Note: the PDK is modified. The flow below ran on IHP SG13G2 with a modified .lib file, in which the cells' delays, pin capacitances and power were randomly rescaled. The results are therefore not those of the original IHP SG13G2. The other PDK files (.lef, .gds, wire RC) are unchanged.

<file path="src/rtl/sr_latch_driver.sv">
// Debounces set/clear requests and drives the sr_latch s/r/en pins through a
// setup/strobe/hold sequence, then checks q feedback against the expected value.
//
// state  | meaning
// -------+-------------------------------------------------------------
// IDLE   | outputs low, waiting for a debounced set or clear event
// SETUP  | s/r driven from exp, en low
// STROBE | s/r driven from exp, en high
// HOLD   | s/r driven from exp, en low again
// CHECK  | all pins low, done pulse, q_fb compared against exp
module sr_latch_driver #(
    parameter int DEBOUNCE_CYCLES = 4,
    parameter int SETUP_CYCLES    = 1,
    parameter int STROBE_CYCLES   = 2,
    parameter int HOLD_CYCLES     = 1
) (
    input  logic clk,
    input  logic rst,
    input  logic set_req,
    input  logic clr_req,
    input  logic q_fb,
    output logic s,
    output logic r,
    output logic en,
    output logic busy,
    output logic done,
    output logic err
);

    localparam int DB_W   = $clog2(DEBOUNCE_CYCLES + 1);
    localparam int PH_MAX = (SETUP_CYCLES > STROBE_CYCLES) ?
                            ((SETUP_CYCLES > HOLD_CYCLES) ? SETUP_CYCLES : HOLD_CYCLES) :
                            ((STROBE_CYCLES > HOLD_CYCLES) ? STROBE_CYCLES : HOLD_CYCLES);
    localparam int PH_W   = (PH_MAX > 1) ? $clog2(PH_MAX) : 1;

    localparam logic [DB_W-1:0] DB_FULL   = DB_W'(DEBOUNCE_CYCLES);
    localparam logic [PH_W-1:0] SETUP_LD  = PH_W'(SETUP_CYCLES - 1);
    localparam logic [PH_W-1:0] STROBE_LD = PH_W'(STROBE_CYCLES - 1);
    localparam logic [PH_W-1:0] HOLD_LD   = PH_W'(HOLD_CYCLES - 1);

    typedef enum logic [2:0] {
        IDLE   = 3'd0,
        SETUP  = 3'd1,
        STROBE = 3'd2,
        HOLD   = 3'd3,
        CHECK  = 3'd4
    } state_t;

    logic [DB_W-1:0] set_cnt;
    logic [DB_W-1:0] clr_cnt;
    logic            set_armed;
    logic            clr_armed;
    logic            set_ev;
    logic            clr_ev;

    assign set_ev = set_armed && (set_cnt == DB_FULL);
    assign clr_ev = clr_armed && (clr_cnt == DB_FULL);

    // An event always disarms its channel, whether or not the FSM accepts it.
    always_ff @(posedge clk or posedge rst) begin
        if (rst) begin
            set_cnt   <= '0;
            set_armed <= 1'b1;
        end else if (!set_req) begin
            set_cnt   <= '0;
            set_armed <= 1'b1;
        end else begin
            if (set_cnt != DB_FULL)
                set_cnt <= set_cnt + 1'b1;
            if (set_ev)
                set_armed <= 1'b0;
        end
    end

    always_ff @(posedge clk or posedge rst) begin
        if (rst) begin
            clr_cnt   <= '0;
            clr_armed <= 1'b1;
        end else if (!clr_req) begin
            clr_cnt   <= '0;
            clr_armed <= 1'b1;
        end else begin
            if (clr_cnt != DB_FULL)
                clr_cnt <= clr_cnt + 1'b1;
            if (clr_ev)
                clr_armed <= 1'b0;
        end
    end

    state_t          state;
    logic [PH_W-1:0] phase;
    logic            exp_q;

    always_ff @(posedge clk or posedge rst) begin
        if (rst) begin
            state <= IDLE;
            phase <= '0;
            exp_q <= 1'b0;
            s     <= 1'b0;
            r     <= 1'b0;
            en    <= 1'b0;
            busy  <= 1'b0;
            done  <= 1'b0;
            err   <= 1'b0;
        end else begin
            case (state)
                IDLE: begin
                    // Clear has priority when both events land together.
                    if (clr_ev || set_ev) begin
                        exp_q <= !clr_ev;
                        s     <= !clr_ev;
                        r     <= clr_ev;
                        busy  <= 1'b1;
                        phase <= SETUP_LD;
                        state <= SETUP;
                    end
                end
                SETUP: begin
                    if (phase == '0) begin
                        en    <= 1'b1;
                        phase <= STROBE_LD;
                        state <= STROBE;
                    end else begin
                        phase <= phase - 1'b1;
                    end
                end
                STROBE: begin
                    if (phase == '0) begin
                        en    <= 1'b0;
                        phase <= HOLD_LD;
                        state <= HOLD;
                    end else begin
                        phase <= phase - 1'b1;
                    end
                end
                HOLD: begin
                    if (phase == '0) begin
                        s     <= 1'b0;
                        r     <= 1'b0;
                        done  <= 1'b1;
                        phase <= '0;
                        state <= CHECK;
                    end else begin
                        phase <= phase - 1'b1;
                    end
                end
                CHECK: begin
                    done  <= 1'b0;
                    busy  <= 1'b0;
                    state <= IDLE;
                    if (q_fb != exp_q)
                        err <= 1'b1;
                end
                default: begin
                    s     <= 1'b0;
                    r     <= 1'b0;
                    en    <= 1'b0;
                    busy  <= 1'b0;
                    done  <= 1'b0;
                    phase <= '0;
                    state <= IDLE;
                end
            endcase
        end
    end

endmodule

</file>
<file path="config.mk">
export PLATFORM = ihp-sg13g2
export DESIGN_NAME = sr_latch_driver
export DESIGN_NICKNAME = d
export VERILOG_FILES = /design/src/rtl/sr_latch_driver.sv
export SDC_FILE = /design/constraint.sdc
export NUM_CORES = 1
export LEC_CHECK = 0
export ABC_AREA = 1
export BUFFER_PORTS_ARGS = -buffer_cell sg13g2_buf_2
export CAP_MARGIN = 15
export CORE_AREA = 18 18 81 84
export DETAILED_ROUTE_END_ITERATION = 10
export DIE_AREA = 0 0 99 102
export LIB_FILES = /design/modified/sg13g2_stdcell_typ_1p20V_25C.lib
export PLACE_DENSITY = 0.57
export SETUP_SLACK_MARGIN = 0.5
export SLEW_MARGIN = 10
export SYNTH_ARGS = -nofsm -noshare
export SYNTH_HDL_FRONTEND = slang
export SYNTH_SLANG_ARGS = --single-unit
</file>
<file path="constraint.sdc">
create_clock -name clk -period 0.8 [get_ports clk]
set_input_delay 0.08 -clock clk [delete_from_list [all_inputs] [get_ports clk]]
set_output_delay 0.08 -clock clk [all_outputs]
set_load 0.01 [all_outputs]
</file>
<file path="ihp-sg13g2_excerpts/config.mk">
# From ihp-sg13g2/config.mk (excerpt)
# A value set with ?= is a default, which the design's own settings replace.
export DONT_USE_CELLS += \
sg13g2_lgcp_1 \
sg13g2_sighold \
sg13g2_slgcp_1 \
sg13g2_dfrbp_2
export IO_PLACER_V ?= Metal2
export IO_PLACER_H ?= Metal3
export CORE_MARGIN ?= 17.5
export PLACE_DENSITY ?= 0.65
export MIN_ROUTING_LAYER    ?= Metal2
export MAX_ROUTING_LAYER    ?= Metal5
</file>
<file path="ihp-sg13g2_excerpts/tech.lef">
# From ihp-sg13g2/lef/sg13g2_tech.lef (excerpt)
LAYER Metal2
  TYPE ROUTING ;
  DIRECTION VERTICAL ;
  PITCH 0.48 ;
  WIDTH 0.20 ;
END Metal2
LAYER Metal3
  TYPE ROUTING ;
  DIRECTION HORIZONTAL ;
  PITCH 0.42 ;
  WIDTH 0.20 ;
END Metal3
LAYER Metal4
  TYPE ROUTING ;
  DIRECTION VERTICAL ;
  PITCH 0.48 ;
  WIDTH 0.20 ;
END Metal4
LAYER Metal5
  TYPE ROUTING ;
  DIRECTION HORIZONTAL ;
  PITCH 0.42 ;
  WIDTH 0.20 ;
END Metal5
# From ihp-sg13g2/lef/sg13g2_stdcell.lef (excerpt)
SITE CoreSite
  CLASS CORE ;
  SIZE 0.48 BY 3.78 ;
END CoreSite
</file>
<file path="ihp-sg13g2_excerpts/setRC.tcl">
# From ihp-sg13g2/setRC.tcl (excerpt)
# Resistance in kohm and capacitance in pF, per um of wire. Final timing uses extracted values instead.
set_layer_rc -layer Metal2 -resistance 2.53519E-03 -capacitance 1.69121E-04
set_layer_rc -layer Metal3 -resistance 1.54329E-03 -capacitance 1.82832E-04
set_layer_rc -layer Metal4 -resistance 6.31424E-04 -capacitance 1.66454E-04
set_layer_rc -layer Metal5 -resistance 6.84051E-04 -capacitance 8.57431E-05
set_wire_rc -signal -resistance 2.07259E-03 -capacitance 1.73072E-04
set_wire_rc -clock -resistance 2.48603E-03 -capacitance 1.44812E-04
</file>
<file path="ihp-sg13g2_excerpts/modified/cells.lib">
/* Modified .lib (not the original IHP SG13G2 values) */
/* Excerpt of the modified library that the flow read. Cells: for some kinds of gate, the type with
   the most instances after synthesis of run 1. Some cells of the worst setup path after layout of
   run 1 are included. Delay tables are given for some arcs of that path, cut to the rows and
   columns near its slews and loads. Further tables are examples, with their first few index points
   only. Other cells, attributes and tables are omitted. */
/* /design/modified/sg13g2_stdcell_typ_1p20V_25C.lib (modified) */
library (sg13g2_stdcell_typ_1p20V_25C) {
  delay_model : table_lookup;
  capacitive_load_unit (1,pf);
  leakage_power_unit : "1pW";
  time_unit : "1ns";
  voltage_unit : "1V";
  nom_voltage : 1.2;
  power_lut_template (POWER_7x7ds1) {
    variable_1 : input_transition_time;
    variable_2 : total_output_net_capacitance;
  }
  lu_table_template (TIMING_DELAY_7x7ds1) {
    variable_1 : input_net_transition;
    variable_2 : total_output_net_capacitance;
  }
  power_lut_template (passive_POWER_7x1ds1) {
    variable_1 : input_transition_time;
  }
  cell (sg13g2_a21oi_1) {
    area : 9.072;
    cell_leakage_power : 132.793;
    pin (Y) {
      direction : "output";
      function : "!((A1*A2)+B1)";
      max_capacitance : 0.3;
      timing () {
        related_pin : "A1";
        timing_sense : negative_unate;
        timing_type : combinational;
        cell_rise (TIMING_DELAY_7x7ds1) {
          index_1 ("0.0186, 0.0966");
          index_2 ("0.001, 0.0234, 0.039");
          values ( \
            "0.0318989, 0.121518, 0.18274", \
            "0.0494005, 0.14359, 0.205101" \
          );
        }
      }
    }
    pin (A1) {
      direction : "input";
      capacitance : 0.00247141;
      rise_capacitance : 0.00244845;
      fall_capacitance : 0.00249437;
    }
    pin (A2) {
      direction : "input";
      capacitance : 0.00250058;
      rise_capacitance : 0.00253857;
      fall_capacitance : 0.00246259;
    }
    pin (B1) {
      direction : "input";
      capacitance : 0.0023602;
      rise_capacitance : 0.00241802;
      fall_capacitance : 0.00230239;
    }
  }
  cell (sg13g2_dfrbpq_1) {
    area : 48.9888;
    cell_leakage_power : 536.042;
    pin (Q) {
      direction : "output";
      function : "IQ";
      max_capacitance : 0.3;
    }
    pin (CLK) {
      direction : "input";
      capacitance : 0.00268659;
      rise_capacitance : 0.00288027;
      fall_capacitance : 0.00246063;
      internal_power () {
        rise_power (passive_POWER_7x1ds1) {
          index_1 ("0.0186, 0.0966");
          values ( \
            "0.0142504, 0.013752" \
          );
        }
      }
    }
    pin (D) {
      direction : "input";
      capacitance : 0.00137703;
      rise_capacitance : 0.00136724;
      fall_capacitance : 0.00138683;
    }
    pin (RESET_B) {
      direction : "input";
      capacitance : 0.00493406;
      rise_capacitance : 0.00494369;
      fall_capacitance : 0.00492603;
    }
    ff (IQ,IQN) {
      clear : "RESET_B'";
      clocked_on : "CLK";
      next_state : "D";
    }
  }
  cell (sg13g2_dfrbpq_2) {
    area : 50.8032;
    pin (Q) {
      direction : "output";
      function : "IQ";
      max_capacitance : 0.6;
      timing () {
        related_pin : "CLK";
        timing_sense : non_unate;
        timing_type : rising_edge;
        cell_fall (TIMING_DELAY_7x7ds1) {
          index_1 ("0.0186, 0.0966");
          index_2 ("0.001, 0.0468");
          values ( \
            "0.105081, 0.144376", \
            "0.128755, 0.168005" \
          );
        }
      }
    }
    pin (CLK) {
      direction : "input";
      capacitance : 0.00269569;
      rise_capacitance : 0.0028897;
      fall_capacitance : 0.00246934;
    }
    pin (D) {
      direction : "input";
      capacitance : 0.00138058;
      rise_capacitance : 0.00137093;
      fall_capacitance : 0.00139024;
    }
    pin (RESET_B) {
      direction : "input";
      capacitance : 0.0049768;
      rise_capacitance : 0.00498685;
      fall_capacitance : 0.00496843;
    }
    ff (IQ,IQN) {
      clear : "RESET_B'";
      clocked_on : "CLK";
      next_state : "D";
    }
  }
  cell (sg13g2_inv_1) {
    area : 5.4432;
    cell_leakage_power : 63.0032;
    pin (Y) {
      direction : "output";
      function : "!(A)";
      max_capacitance : 0.3;
      internal_power () {
        related_pin : "A";
        rise_power (POWER_7x7ds1) {
          index_1 ("0.0186, 0.0966");
          index_2 ("0.001, 0.0234");
          values ( \
            "0.00150319, 0.001933", \
            "0.00150274, 0.00169374" \
          );
        }
      }
    }
    pin (A) {
      direction : "input";
      capacitance : 0.00255203;
      rise_capacitance : 0.00259809;
      fall_capacitance : 0.00250598;
    }
  }
  cell (sg13g2_inv_2) {
    area : 7.2576;
    pin (Y) {
      direction : "output";
      function : "!(A)";
      max_capacitance : 0.6;
      timing () {
        related_pin : "A";
        timing_sense : negative_unate;
        timing_type : combinational;
        cell_rise (TIMING_DELAY_7x7ds1) {
          index_1 ("0.0186, 0.0966");
          index_2 ("0.001, 0.0468, 0.078");
          values ( \
            "0.0134113, 0.0632266, 0.0956617", \
            "0.0252476, 0.095037, 0.128773" \
          );
        }
      }
    }
    pin (A) {
      direction : "input";
      capacitance : 0.00505064;
      rise_capacitance : 0.005141;
      fall_capacitance : 0.00496028;
    }
  }
  cell (sg13g2_nand2_1) {
    area : 7.2576;
    cell_leakage_power : 99.1196;
    pin (Y) {
      direction : "output";
      function : "!(A*B)";
      max_capacitance : 0.3;
      timing () {
        related_pin : "B";
        timing_sense : negative_unate;
        timing_type : combinational;
        cell_fall (TIMING_DELAY_7x7ds1) {
          index_1 ("0.0186, 0.0966, 0.174");
          index_2 ("0.001, 0.0234, 0.039");
          values ( \
            "0.0231402, 0.0845955, 0.126627", \
            "0.0393983, 0.10894, 0.151488", \
            "0.048821, 0.129597, 0.174241" \
          );
        }
      }
      internal_power () {
        related_pin : "B";
        rise_power (POWER_7x7ds1) {
          index_1 ("0.0186, 0.0966");
          index_2 ("0.001, 0.0234");
          values ( \
            "0.00214833, 0.00231082", \
            "0.00198032, 0.00216089" \
          );
        }
      }
    }
    pin (A) {
      direction : "input";
      capacitance : 0.00303023;
      rise_capacitance : 0.00307402;
      fall_capacitance : 0.00298643;
    }
    pin (B) {
      direction : "input";
      capacitance : 0.00312703;
      rise_capacitance : 0.00325083;
      fall_capacitance : 0.00300321;
    }
  }
  cell (sg13g2_nand2_2) {
    area : 10.8864;
    pin (Y) {
      direction : "output";
      function : "!(A*B)";
      max_capacitance : 0.6;
      timing () {
        related_pin : "A";
        timing_sense : negative_unate;
        timing_type : combinational;
        cell_fall (TIMING_DELAY_7x7ds1) {
          index_1 ("0.0186, 0.0966");
          index_2 ("0.001, 0.0468, 0.078");
          values ( \
            "0.0183209, 0.0848014, 0.12869", \
            "0.0321184, 0.112124, 0.156546" \
          );
        }
      }
    }
    pin (A) {
      direction : "input";
      capacitance : 0.0058712;
      rise_capacitance : 0.00596843;
      fall_capacitance : 0.00577398;
    }
    pin (B) {
      direction : "input";
      capacitance : 0.00599879;
      rise_capacitance : 0.00624993;
      fall_capacitance : 0.00574765;
    }
  }
  cell (sg13g2_nand3_1) {
    area : 9.072;
    pin (Y) {
      direction : "output";
      function : "!(A*B*C)";
      max_capacitance : 0.3;
      timing () {
        related_pin : "A";
        timing_sense : negative_unate;
        timing_type : combinational;
        cell_rise (TIMING_DELAY_7x7ds1) {
          index_1 ("0.0186, 0.0966, 0.174");
          index_2 ("0.001, 0.0234");
          values ( \
            "0.0169083, 0.0589956", \
            "0.0325342, 0.0873629", \
            "0.040288, 0.109905" \
          );
        }
        cell_fall (TIMING_DELAY_7x7ds1) {
          index_1 ("0.0186, 0.0966");
          index_2 ("0.001, 0.0234, 0.039");
          values ( \
            "0.0289935, 0.11896, 0.180382", \
            "0.0458176, 0.143273, 0.205045" \
          );
        }
      }
    }
    pin (A) {
      direction : "input";
      capacitance : 0.00302376;
      rise_capacitance : 0.00306153;
      fall_capacitance : 0.00298599;
    }
    pin (B) {
      direction : "input";
      capacitance : 0.00315996;
      rise_capacitance : 0.00327066;
      fall_capacitance : 0.00304927;
    }
    pin (C) {
      direction : "input";
      capacitance : 0.00312813;
      rise_capacitance : 0.00325526;
      fall_capacitance : 0.00300099;
    }
  }
  cell (sg13g2_o21ai_1) {
    area : 9.072;
    cell_leakage_power : 169.698;
    pin (Y) {
      direction : "output";
      function : "!((A1+A2)*B1)";
      max_capacitance : 0.3;
      timing () {
        related_pin : "A1";
        timing_sense : negative_unate;
        timing_type : combinational;
        cell_rise (TIMING_DELAY_7x7ds1) {
          index_1 ("0.0186, 0.0966, 0.174");
          index_2 ("0.001, 0.0234");
          values ( \
            "0.070852, 0.237045", \
            "0.101069, 0.271394", \
            "0.120717, 0.300791" \
          );
        }
      }
    }
    pin (A1) {
      direction : "input";
      capacitance : 0.00357384;
      rise_capacitance : 0.00367203;
      fall_capacitance : 0.00347566;
    }
    pin (A2) {
      direction : "input";
      capacitance : 0.00354104;
      rise_capacitance : 0.00373919;
      fall_capacitance : 0.00334288;
    }
    pin (B1) {
      direction : "input";
      capacitance : 0.00340221;
      rise_capacitance : 0.0034976;
      fall_capacitance : 0.00330682;
    }
  }
  cell (sg13g2_or2_1) {
    area : 9.072;
    cell_leakage_power : 145.917;
    pin (X) {
      direction : "output";
      function : "(A+B)";
      max_capacitance : 0.3;
      timing () {
        related_pin : "A";
        timing_sense : positive_unate;
        timing_type : combinational;
        cell_rise (TIMING_DELAY_7x7ds1) {
          index_1 ("0.0186, 0.0966");
          index_2 ("0.001, 0.0234, 0.039");
          values ( \
            "0.0445297, 0.0966494, 0.130961", \
            "0.073889, 0.126422, 0.160776" \
          );
        }
      }
    }
    pin (A) {
      direction : "input";
      capacitance : 0.00269094;
      rise_capacitance : 0.00268064;
      fall_capacitance : 0.00270123;
    }
    pin (B) {
      direction : "input";
      capacitance : 0.00250386;
      rise_capacitance : 0.00256037;
      fall_capacitance : 0.00244734;
    }
  }
  cell (sg13g2_xnor2_1) {
    area : 14.5152;
    cell_leakage_power : 262.935;
    pin (Y) {
      direction : "output";
      function : "!(A^B)";
      max_capacitance : 0.3;
      timing () {
        related_pin : "A";
        timing_sense : non_unate;
        timing_type : combinational;
        cell_rise (TIMING_DELAY_7x7ds1) {
          index_1 ("0.0186, 0.0966, 0.174");
          index_2 ("0.001, 0.0234, 0.039");
          values ( \
            "0.0533082, 0.182687, 0.27082", \
            "0.080299, 0.214211, 0.302701", \
            "0.0970663, 0.24144, 0.330694" \
          );
        }
      }
    }
    pin (A) {
      direction : "input";
      capacitance : 0.00680237;
      rise_capacitance : 0.00684253;
      fall_capacitance : 0.00676221;
    }
    pin (B) {
      direction : "input";
      capacitance : 0.00615686;
      rise_capacitance : 0.00618263;
      fall_capacitance : 0.00613108;
    }
  }
}
</file>
(results with the modified .lib)
# After elaboration in Yosys (flattened, before gate mapping)
# Index checks and enable logic that the tools add are counted.
[totals]
wordCells = 83
reg_bits = 19
out_inout_bits = 6
input_bits = 5
[classes]
reduce_logical = 18
n_eq_ne = 17
add_sub_neg = 3
mux = 27
bitwise = 5
[ops]
columns = ["cell", "n"]
rows = [
  ["3-bit two-way mux", 8],
  ["1-bit two-way mux", 12],
  ["3-bit one-hot mux with 4 select lines", 1],
  ["3-bit OR reduction", 4],
  ["2-bit AND reduction", 5],
  ["3-bit equality test (second input constant)", 3],
  ["1-bit one-hot mux with 3 select lines", 3],
  ["2-bit by 1-bit != test with 1-bit output (second input constant)", 4],
  ["2-bit != test (second input constant)", 4],
  ["3-bit by 1-bit adder with 3-bit output (second input constant)", 2],
  ["3-bit by 2-bit equality test with 1-bit output (second input constant)", 2],
  ["3-bit != test (second input constant)", 2],
  ["3-bit AND reduction", 2],
  ["1-bit inverter", 5],
  ["1-bit one-hot mux with 2 select lines", 2],
  ["1-bit one-hot mux with 4 select lines", 1],
  ["4-bit AND reduction", 1],
  ["3-bit by 1-bit equality test with 1-bit output (second input constant)", 1],
  ["3-bit zero test", 1],
  ["1-bit logical AND", 2],
  ["2-bit OR reduction", 1],
  ["1-bit zero test", 1],
  ["1-bit logical OR", 1],
  ["1-bit != test", 1],
  ["1-bit subtractor (second input constant)", 1],
]

# Longest topological paths before layout
# Gate-level depths: netlist of run 1.
[depth]
depth_word = 5
depth_mapped = 10
mapped_depth_nobuf = 10

# Worst setup path before layout of run 1
# Ideal clock, no wire load.
[synth_path]
path_type = "reg-to-reg"
startpoint = "register state[0]"
endpoint = "register phase"
path_stages_with_launch = 9
required_ns = 0.727
arrival_ns = 0.444
synth_period_minus_slack_ns = 0.517
setup_ns = 0.073
path_buffers = 0
path_slack_ns = 0.283
path_cell_list = "dfrbpq_1 inv_4 nand2_2 inv_2 nand2_2 inv_4 nand3_1 a21oi_1 nand2b_1"
[synth_between]
elab_chain_len = 3
word_cells_on_any_way = 10
cone_classes = "eq/ne: 5; mux: 1; bitwise: 1; reduce/logical: 3"
[synth_lines]
columns = ["element", "line", "text"]
rows = [
  ["from (decl)", "90", "state_t state;"],
  ["from (signal assigned)", "96", "state <= IDLE;"],
  ["from (signal assigned)", "115", "state <= SETUP;"],
  ["from (signal assigned)", "122", "state <= STROBE;"],
  ["3-bit by 2-bit equality test with 1-bit output, or another cell as far along", "106", "case (state)"],
  ["2-bit OR reduction (no line), or another cell as far along", "-", ""],
  ["1-bit one-hot mux with 4 select lines or 2-bit AND reduction (tied branches)", "-", ""],
  ["to (signal assigned)", "124", "phase <= phase - 1'b1;"],
  ["to (signal assigned)", "133", "phase <= phase - 1'b1;"],
  ["to (signal assigned)", "144", "phase <= phase - 1'b1;"],
  ["to (decl)", "91", "logic [PH_W-1:0] phase;"],
]
# Several ways; a longest one is shown, not always the timed one.
# A chain may end at the register's enable or synchronous reset.

# Final worst setup path of run 1
[layout_path]
startpoint = "register state[0]"
endpoint = "register s"
[layout_between]
elab_chain_len = 4
word_cells_on_any_way = 11
cone_classes = "eq/ne: 6; mux: 1; bitwise: 1; reduce/logical: 3"
[layout_lines]
columns = ["element", "line", "text"]
rows = [
  ["3-bit equality test, or another cell as far along", "106", ""],
  ["3-bit OR reduction (no line)", "-", ""],
  ["1-bit inverter (no line)", "-", ""],
  ["3-bit AND reduction (no line)", "-", ""],
  ["to (signal assigned)", "111", "s <= !clr_ev;"],
  ["to (decl)", "22", "output logic s,"],
]
# Several ways; a longest one is shown, not always the timed one.

# The excerpt's cells in the synthesized netlist of run 1
[synth_cell_usage]
columns = ["cell_type", "n", "area_um2"]
rows = [
  ["nand2_1", 27, 196.0],
  ["inv_1", 24, 130.6],
  ["dfrbpq_1", 19, 930.8],
  ["nand3_1", 13, 117.9],
  ["a21oi_1", 6, 54.4],
  ["nand2_2", 2, 21.8],
  ["o21ai_1", 2, 18.1],
  ["inv_2", 2, 14.5],
  ["xnor2_1", 1, 14.5],
  ["or2_1", 1, 9.1],
  ["other types (6)", 10, 110.6],
  ["total", 107, 1618.4],
]

# Cell delays on the worst setup path of the routed design of run 1
# With extracted wires. A load is pins plus wire; the timer also models wire resistance, so a delay can differ from the table's value at that load.
[layout_path_start]
path_type = "reg-to-reg"
launch_clk_at_ns = 0.2167
[layout_path_arcs]
columns = ["cell_type", "pins", "edge_in_out", "wire_delay_in_ns", "input_transition_ns", "load_cap_pF", "cell_delay_ns"]
rows = [
  ["dfrbpq_2", "CLK -> Q", "rise -> fall", 0.0000, 0.0682, 0.0285, 0.1436],
  ["inv_4", "A -> Y", "fall -> rise", 0.0001, 0.0353, 0.0148, 0.0230],
  ["nand2_2", "B -> Y", "rise -> fall", 0.0002, 0.0186, 0.0161, 0.0437],
  ["inv_2", "A -> Y", "fall -> rise", 0.0002, 0.0375, 0.0111, 0.0283],
  ["nand2_2", "A -> Y", "rise -> fall", 0.0001, 0.0241, 0.0117, 0.0350],
  ["inv_4", "A -> Y", "fall -> rise", 0.0001, 0.0303, 0.0083, 0.0184],
  ["nand3_1", "A -> Y", "rise -> fall", 0.0000, 0.0135, 0.0190, 0.0996],
  ["nand3_1", "A -> Y", "fall -> rise", 0.0002, 0.1152, 0.0091, 0.0554],
  ["nand2_1", "B -> Y", "rise -> fall", 0.0001, 0.0431, 0.0068, 0.0448],
  ["nand2_2", "A -> Y", "fall -> rise", 0.0001, 0.0338, 0.0038, 0.0188],
]
[layout_capture]
arrival_ns = 0.7284
required_ns = 0.9387
path_slack_ns = 0.2103

(results with the modified .lib)
==> results of run 1 <==
-- state kept, by name (all words and copies together), names as in the netlist --
name / count
phase: 1
err: 1
busy: 1
set_cnt: 3
en: 1
state: 3
done: 1
s: 1
r: 1
clr_armed: 1
exp_q: 1
clr_cnt: 3
set_armed: 1
-- cell families (layout without fill, tap and decap cells) --
kind of cell	Yosys count	count (layout)	synth area share (%)
flip-flops	19	19	57.51
AO/OA/AOI/OAI	10	10	5.940
buffers and inverters	29	74	10.99
XOR/XNOR	1	1	0.8969
AND/OR/NAND/NOR	48	48	24.66
-- cell usage after synthesis, drive strengths merged --
master  number
a21o         1
a21oi        6
a22oi        1
dfrbpq      19
inv         29
nand2       29
nand2b       1
nand3       13
nand3b       1
nand4        3
o21ai        2
or2          1
xnor2        1
-- through the flow --
stage | hold WS (ns) | total power [W] | cells | utilization (%) | worst slack [ns]
after floorplan | 0.1305 | 0.002787 | 107 | - | 0.3009
after global placement | 0.1711 | 0.002986 | 119 | 43.85 | 0.2432
after detailed placement | 0.1715 | 0.002991 | 119 | 43.85 | 0.2372
after CTS | -0.02326 | 0.003513 | 144 | 50.18 | 0.2264
after global routing | -0.04023 | 0.003918 | 152 | 53.57 | 0.1563
final | -0.01262 | 0.003704 | 152 | 53.57 | 0.2103
-- metal layers --
metal / share of wire [%] / track usage (%) / vias up
Metal2: 56 / 9.920 / 324
Metal5: 0 / 0 / -
Metal4: 3.2 / 0.1410 / 0
Metal1: - / - / 436
Metal3: 41 / 6.615 / 12
-- cells in the final DEF, fill, tap and decap left out --
master,n
a22oi_1,1
inv_4,8
buf_8,6
nand2b_1,1
or2_1,1
dfrbpq_1,5
xnor2_1,1
nand3b_1,1
dfrbpq_2,14
a21oi_1,5
a21o_1,1
inv_1,16
o21ai_1,2
nand2_1,21
buf_1,27
nand2_2,8
nand4_1,3
nand3_1,13
a21oi_2,1
inv_2,6
buf_2,11
-- worst max-delay path, delay by kind of cell (launching register included) --
kind                   cells  cell delay (ns)
DFF                        1             0.14
and+or+nand+nor            6             0.29
buffers and inverters      3             0.07
-- cell type report --
| type | instances | area share (%) |
|---|---|---|
| inverter | 29 | 9.882 |
| clock inverter | 1 | 0.2534 |
| sequential | 19 | 44.51 |
| timing repair buffer | 37 | 17.57 |
| clock buffer | 7 | 2.787 |
| multi-input combinational | 59 | 25.00 |
-- power breakdown --
group	internal (W)	total [W]	switching, W
sequential	0.00211	0.00225	0.000135
clock	0.000149	0.000360	0.000210
combinational	0.000571	0.00110	0.000526
total	0.00283	0.00370	0.000871
-- repair_timing --
| action | 4_1_cts | 5_1_grt |
|---|---|---|
| setup buffers | 17 | 8 |
| setup endpoints to repair | 25 | 25 |
| pin swaps | 11 | 7 |
| hold endpoints to repair | 7 | 8 |
| resized for setup | 12 | 15 |
-- final timing paths --
path	from	endpoint	slack, ns	cells after the start
max in group asynchronous	rst	s$_DFFE_PP0P_	0.54	3
min reg2reg	clr_cnt[2]$_DFFE_PP0P_	clr_cnt[2]$_DFFE_PP0P_	0.18	1
max reg2reg	state[0]$_DFFE_PP0P_	s$_DFFE_PP0P_	0.21	9
min in group asynchronous	rst	done$_DFFE_PP0P_	0.04	2
max	state[0]$_DFFE_PP0P_	s$_DFFE_PP0P_	0.21	9
min	set_req	set_cnt[1]$_DFFE_PP0P_	-0.01	3
==> results.ini, run 1 <==
[place]
place_hpwl_mm=1.757
dpl-instance-area_mm2=0.001758
gp_congestion=0.4509
portBuffers=10

[detailed_routing]
drt-total-wl_mm=2.635
wl_per_cell_um=17.34
drtAntennaViolNets=0
drt_first_pass_iters=4
vias=772
drt_iter0_drc=58
drc=0
wl_metal2_mm=1.473
wl_metal4_um=84
routed-wl-metal3_mm=1.077
via_per_inst=5.079

[run]
cap_viol_max_count=0

[timing]
drv_fanout=0
rsz0062_at_grt=yes
skew_ns=0.01456
tightest_slew_ns=0.1361
fin_crit_sh_pct=73.72
slew_headroom_pct=94.57
finalSetupViolations=0
finalHoldWorstSlack_ns=-0.01262
clock.fmax_mhz=1696
finalHoldViolations=4
slew_violations=0
fin_crit_ns=0.5897
tns_ns=0

[cells_and_area]
seq_area_um2=956.2
n_fill_cell=236
layout.nets=156
finalInstanceArea_mm2=0.002148
drive_gt1_share_pct=35.53
multi_input_area_um2=537.1
antenna_cells=0
areaGrowthSynthToFinish_pct=32.74

[critical_path]
worstSetupPathType=reg -> reg
path_max_fanout=5
worstPathArrival_ns=0.73
startpoint_type=register
cpMaxStageDelayCell=dfrbpq_2
critPathCaptureType=register
path_common_cell=nand2_2
cp.required_ns=0.94
critPathMaxStageDelay_ns=0.14
crit_chain=inv_4, nand2_2, inv_2, nand2_2, inv_4, nand3_1, nand3_1, nand2_1, nand2_2

[outcome]
violations=negative hold slack
status=finished with violations

[logic_synthesis]
ys_types=16
yosysTopAreaCell=dfrbpq_1
synth_warnings=1
syn_area_mm2=0.001618
syn_area_per_cell_um2=15.13
yosysSeqAreaShare_pct=57.51
yosysTopAreaCellShare_pct=57.51
synth_nets=112
synth_cells=107
synth_area_leaders=dfrbpq_1 58%, nand2_1 12%, inv_1 8.1%
ys_ff_latch=19

[die]
die_area_mm2=0.01010
taps=0
pin_count=11
die_w_um=99
num_rows=17
core_mm2=0.004010
start_util_pct=40.36
chipHeight_um=102

[pwr]
p_leak_nw=143.9
irDropWorstVdd_mv=14.27
power_density_mw_per_mm2=1724

[clock_network]
cts_root_buffer=buf_2
cts_tree=built
cts_sinks=19
cts_made_buffers=5
insertion_delay_ns=0.22
cts.htree.levels=2
clk_pin_slew_worst_paths_ns=0.07
clockBufferDepth=2

[global_routing]
grt_antenna_before_repair=0
grt_first_pass_wirelength_mm=4.348
first_global_vias=766
grtUsageTotal_pct=4.088
grt_max_degree=9
grt_overflow_total=0

[min_path]
hp-class=in -> reg

Power figures use the tool's default switching activity.
==> inputs of run 2 (changes only) <==
ABC_AREA = 0   (was 1)
(results with the modified .lib)
==> run 2 against run 1 <==
Net effect:
- worst setup slack got worse by 0.0077 ns
- count of clock-buffer cells in the layout is the same
- critical endpoint is now phase$_DFFE_PP0P_
- largest cell class unchanged
- highest routed layer unchanged
- core utilization shrank 2.7 points
- the run now ends clean
==> results.ini, run 2 <==
[timing]
finalSetupViolations=0  ; unchanged
fin_crit_sh_pct=74.68  ; +0.96 points
rsz0062_at_grt=yes
finalWorstSetupSlack_ns=0.2025  ; -0.007719 ns
finalHoldViolations=0  ; -4
drv_fanout=0  ; unchanged
tns_ns=0  ; unchanged
fin_crit_ns=0.5975  ; +0.007719 ns
skew_ns=0.01095  ; -0.003614 ns
clock.fmax_mhz=1674  ; -1.3%
slew_headroom_pct=94.76  ; +0.19 points
tightest_slew_ns=0.1313  ; -0.004797 ns
slew_violations=0  ; unchanged

[critical_path]
cp.required_ns=0.95  ; about the same
cpMaxStageDelayCell=nor2b_2
startpoint_type=register
critPathMaxStageDelay_ns=0.15  ; about the same
crit_chain=nor2b_2, a22oi_1, o21ai_1, a21oi_1
worstSetupPathType=reg -> reg
critPathCaptureType=register
path_max_fanout=4  ; -1
rr_worst_depth=4  ; -5
worstPathArrival_ns=0.75  ; +0.02 ns

[detailed_routing]
wl_per_cell_um=21.14  ; +22%
drt_first_pass_iters=3  ; -1
via_per_inst=5.358  ; +5.5%
drt-total-wl_mm=2.600  ; -1.3%
drt_iter0_drc=56  ; -3.4%
drc=0  ; unchanged
drtAntennaViolNets=0  ; unchanged
vias=659  ; -15%

[pwr]
power_switching_w=0.0007584  ; -13%
internal_power_w=0.002878  ; +1.6%
p_leak_nw=153.2  ; +6.5%
power_density_mw_per_mm2=1781  ; +3.3%
combPwrFrac_pct=26.0  ; -3.6 points
p_sw_share_pct=20.86  ; -2.7 points
pwr-share-seq_pct=64.3  ; +3.6 points
clockPowerShare_pct=9.7  ; about the same
irDropWorstVdd_mv=14.85  ; +4.1%

[die]
core_mm2=0.004010  ; unchanged
taps=0  ; unchanged
start_util_pct=40.36  ; unchanged
chipHeight_um=102  ; unchanged
die_w_um=99  ; unchanged
die_area_mm2=0.01010  ; unchanged
num_rows=17  ; unchanged
pin_count=11  ; unchanged

[min_path]
whs_path_depth=3  ; unchanged
hp-class=in -> reg

[cells_and_area]
drive_gt1_share_pct=40.65  ; +5.1 points
n_fill_cell=233  ; -1.3%
multi_input_area_um2=611.5  ; +14%
layout.nets=127  ; -19%
final_cell_mix=16 x buf_2, 13 x dfrbpq_2, 11 x buf_1, 10 x inv_1
top_regs=clr_cnt: 3 flops, set_cnt: 3 flops, state: 3 flops
seq_area_um2=954.4  ; -0.19%
antenna_cells=0  ; unchanged
final_common_cell=buf_2
areaGrowthSynthToFinish_pct=26.12

[logic_synthesis]
yosysSeqAreaShare_pct=57.51  ; unchanged
synth_warnings=1  ; unchanged
syn_area_per_cell_um2=17.98  ; +19%
syn_area_mm2=0.001618  ; unchanged
synth_nets=95  ; -15%
synth_common_cells=19 x dfrbpq_1, 10 x inv_1, 10 x nor2_1
yosysTopAreaCell=dfrbpq_1
ys_ff_latch=19  ; unchanged
ys_types=19  ; +3
synth_area_leaders=dfrbpq_1 58%, a21oi_1 4.5%, nor2_1 4.5%
synth_flop_cell=dfrbpq_1
yosysTopAreaCellShare_pct=57.51  ; unchanged
post-synth-top-count-cell=dfrbpq_1
synth_cells=90  ; -16%

[global_routing]
first_global_vias=732  ; -4.4%
grt_overflow_total=0  ; unchanged
grtUsageTotal_pct=4.120  ; +0.031 points
grt_max_degree=9  ; unchanged
grt_antenna_before_repair=0  ; unchanged
grt_first_pass_wirelength_mm=4.377  ; +0.67%

[place]
post-place-ws_ns=0.1955  ; -0.04163 ns
portBuffers=10  ; unchanged
place_hpwl_mm=1.699  ; -3.3%
gp_congestion=0.4543  ; +0.75%

[clock_network]
cts_root_buffer=buf_2
cts_made_buffers=5  ; unchanged
cts_sinks=19  ; unchanged
cts_tree=built
clockBufferDepth=2  ; unchanged
insertion_delay_ns=0.22  ; about the same
clk_pin_slew_worst_paths_ns=0.07  ; about the same
ctsHoldBuffers=0
cts.htree.levels=2  ; unchanged

[run]
cap_viol_max_count=0  ; unchanged

[outcome]
status=finished, final reports clean

[run 2: kinds of logic (layout without fill, tap and decap cells)]
logic type             count (synthesis)  after routing  share of synthesized area (%)
AND/OR/NAND/NOR                       34             34                          18.72
AO/OA/AOI/OAI                         18             18                          10.65
buffers and inverters                 13             46                          7.736
XOR/XNOR                               6              6                          5.381
flip-flops                            19             19                          57.51
[run 2: final timing paths]
path                                         from                    end  slack, ns
max reg2reg                clr_cnt[2]$_DFFE_PP0P_      phase$_DFFE_PP0P_       0.20
min in group asynchronous                     rst  set_armed$_DFFE_PP1P_       0.06
max in group asynchronous                     rst      exp_q$_DFFE_PP0P_       0.54
max                        clr_cnt[2]$_DFFE_PP0P_      phase$_DFFE_PP0P_       0.20
min reg2reg                       err$_DFFE_PP0P_        err$_DFFE_PP0P_       0.19
min                                       clr_req  clr_armed$_DFFE_PP1P_       0.01
[run 2: worst max-delay path: cells and delay by family, from the launching register on]
family,cells,cell delay (ns)
AND/OR/NAND/NOR,1,0.15
flip-flops,1,0.13
AO/OA/AOI/OAI,3,0.25
[run 2: routing by layer]
metal / track usage [%] / vias to the layer above / wire (um)
Metal2: 10.67 / 280 / 1507
Metal1: - / 369 / -
Metal5: 0 / - / 0
Metal3: 6.094 / 10 / 1046
Metal4: 0.1881 / 0 / 46
[run 2: layout make-up]
type | count | share of cell area, %
flip-flops and latches | 19 | 46.76
repair buffers | 28 | 17.33
inverters | 10 | 2.756
clock inverters | 1 | 0.2667
multi-input cells | 58 | 29.96
clock buffers | 7 | 2.933
[run 2: per-stage QoR]
stage	power (W)	utilization [%]	hold slack [ns]	std cells	instance area, um^2
after global routing	0.003829	50.91	-0.02137	123	2041
after floorplan	0.002845	-	0.1455	90	1644
after CTS	0.003590	49.86	0.0001999	121	1999
after detailed placement	0.002956	42.49	0.1718	102	1704
after global placement	0.002952	42.49	0.1688	102	1704
final	0.003636	50.91	0.01194	123	2041
[run 2: power groups by stage]
stage	sequential [W]	clock, W	combinational (W)
after floorplan	0.00228	0	0.000562
after global placement	0.00231	0	0.000642
after detailed placement	0.00232	0	0.000640
after CTS	0.00233	0.000367	0.000893
after global routing	0.00236	0.000415	0.00105
final	0.00234	0.000352	0.000945
[run 2: what timing repair did]
item | in CTS | in global routing
endpoints found under the setup margin | 25 | 25
resized for setup | 26 | 5
setup buffers | 11 | 2
pin swaps | 7 | 4
endpoints found under the hold margin | 0 | 2
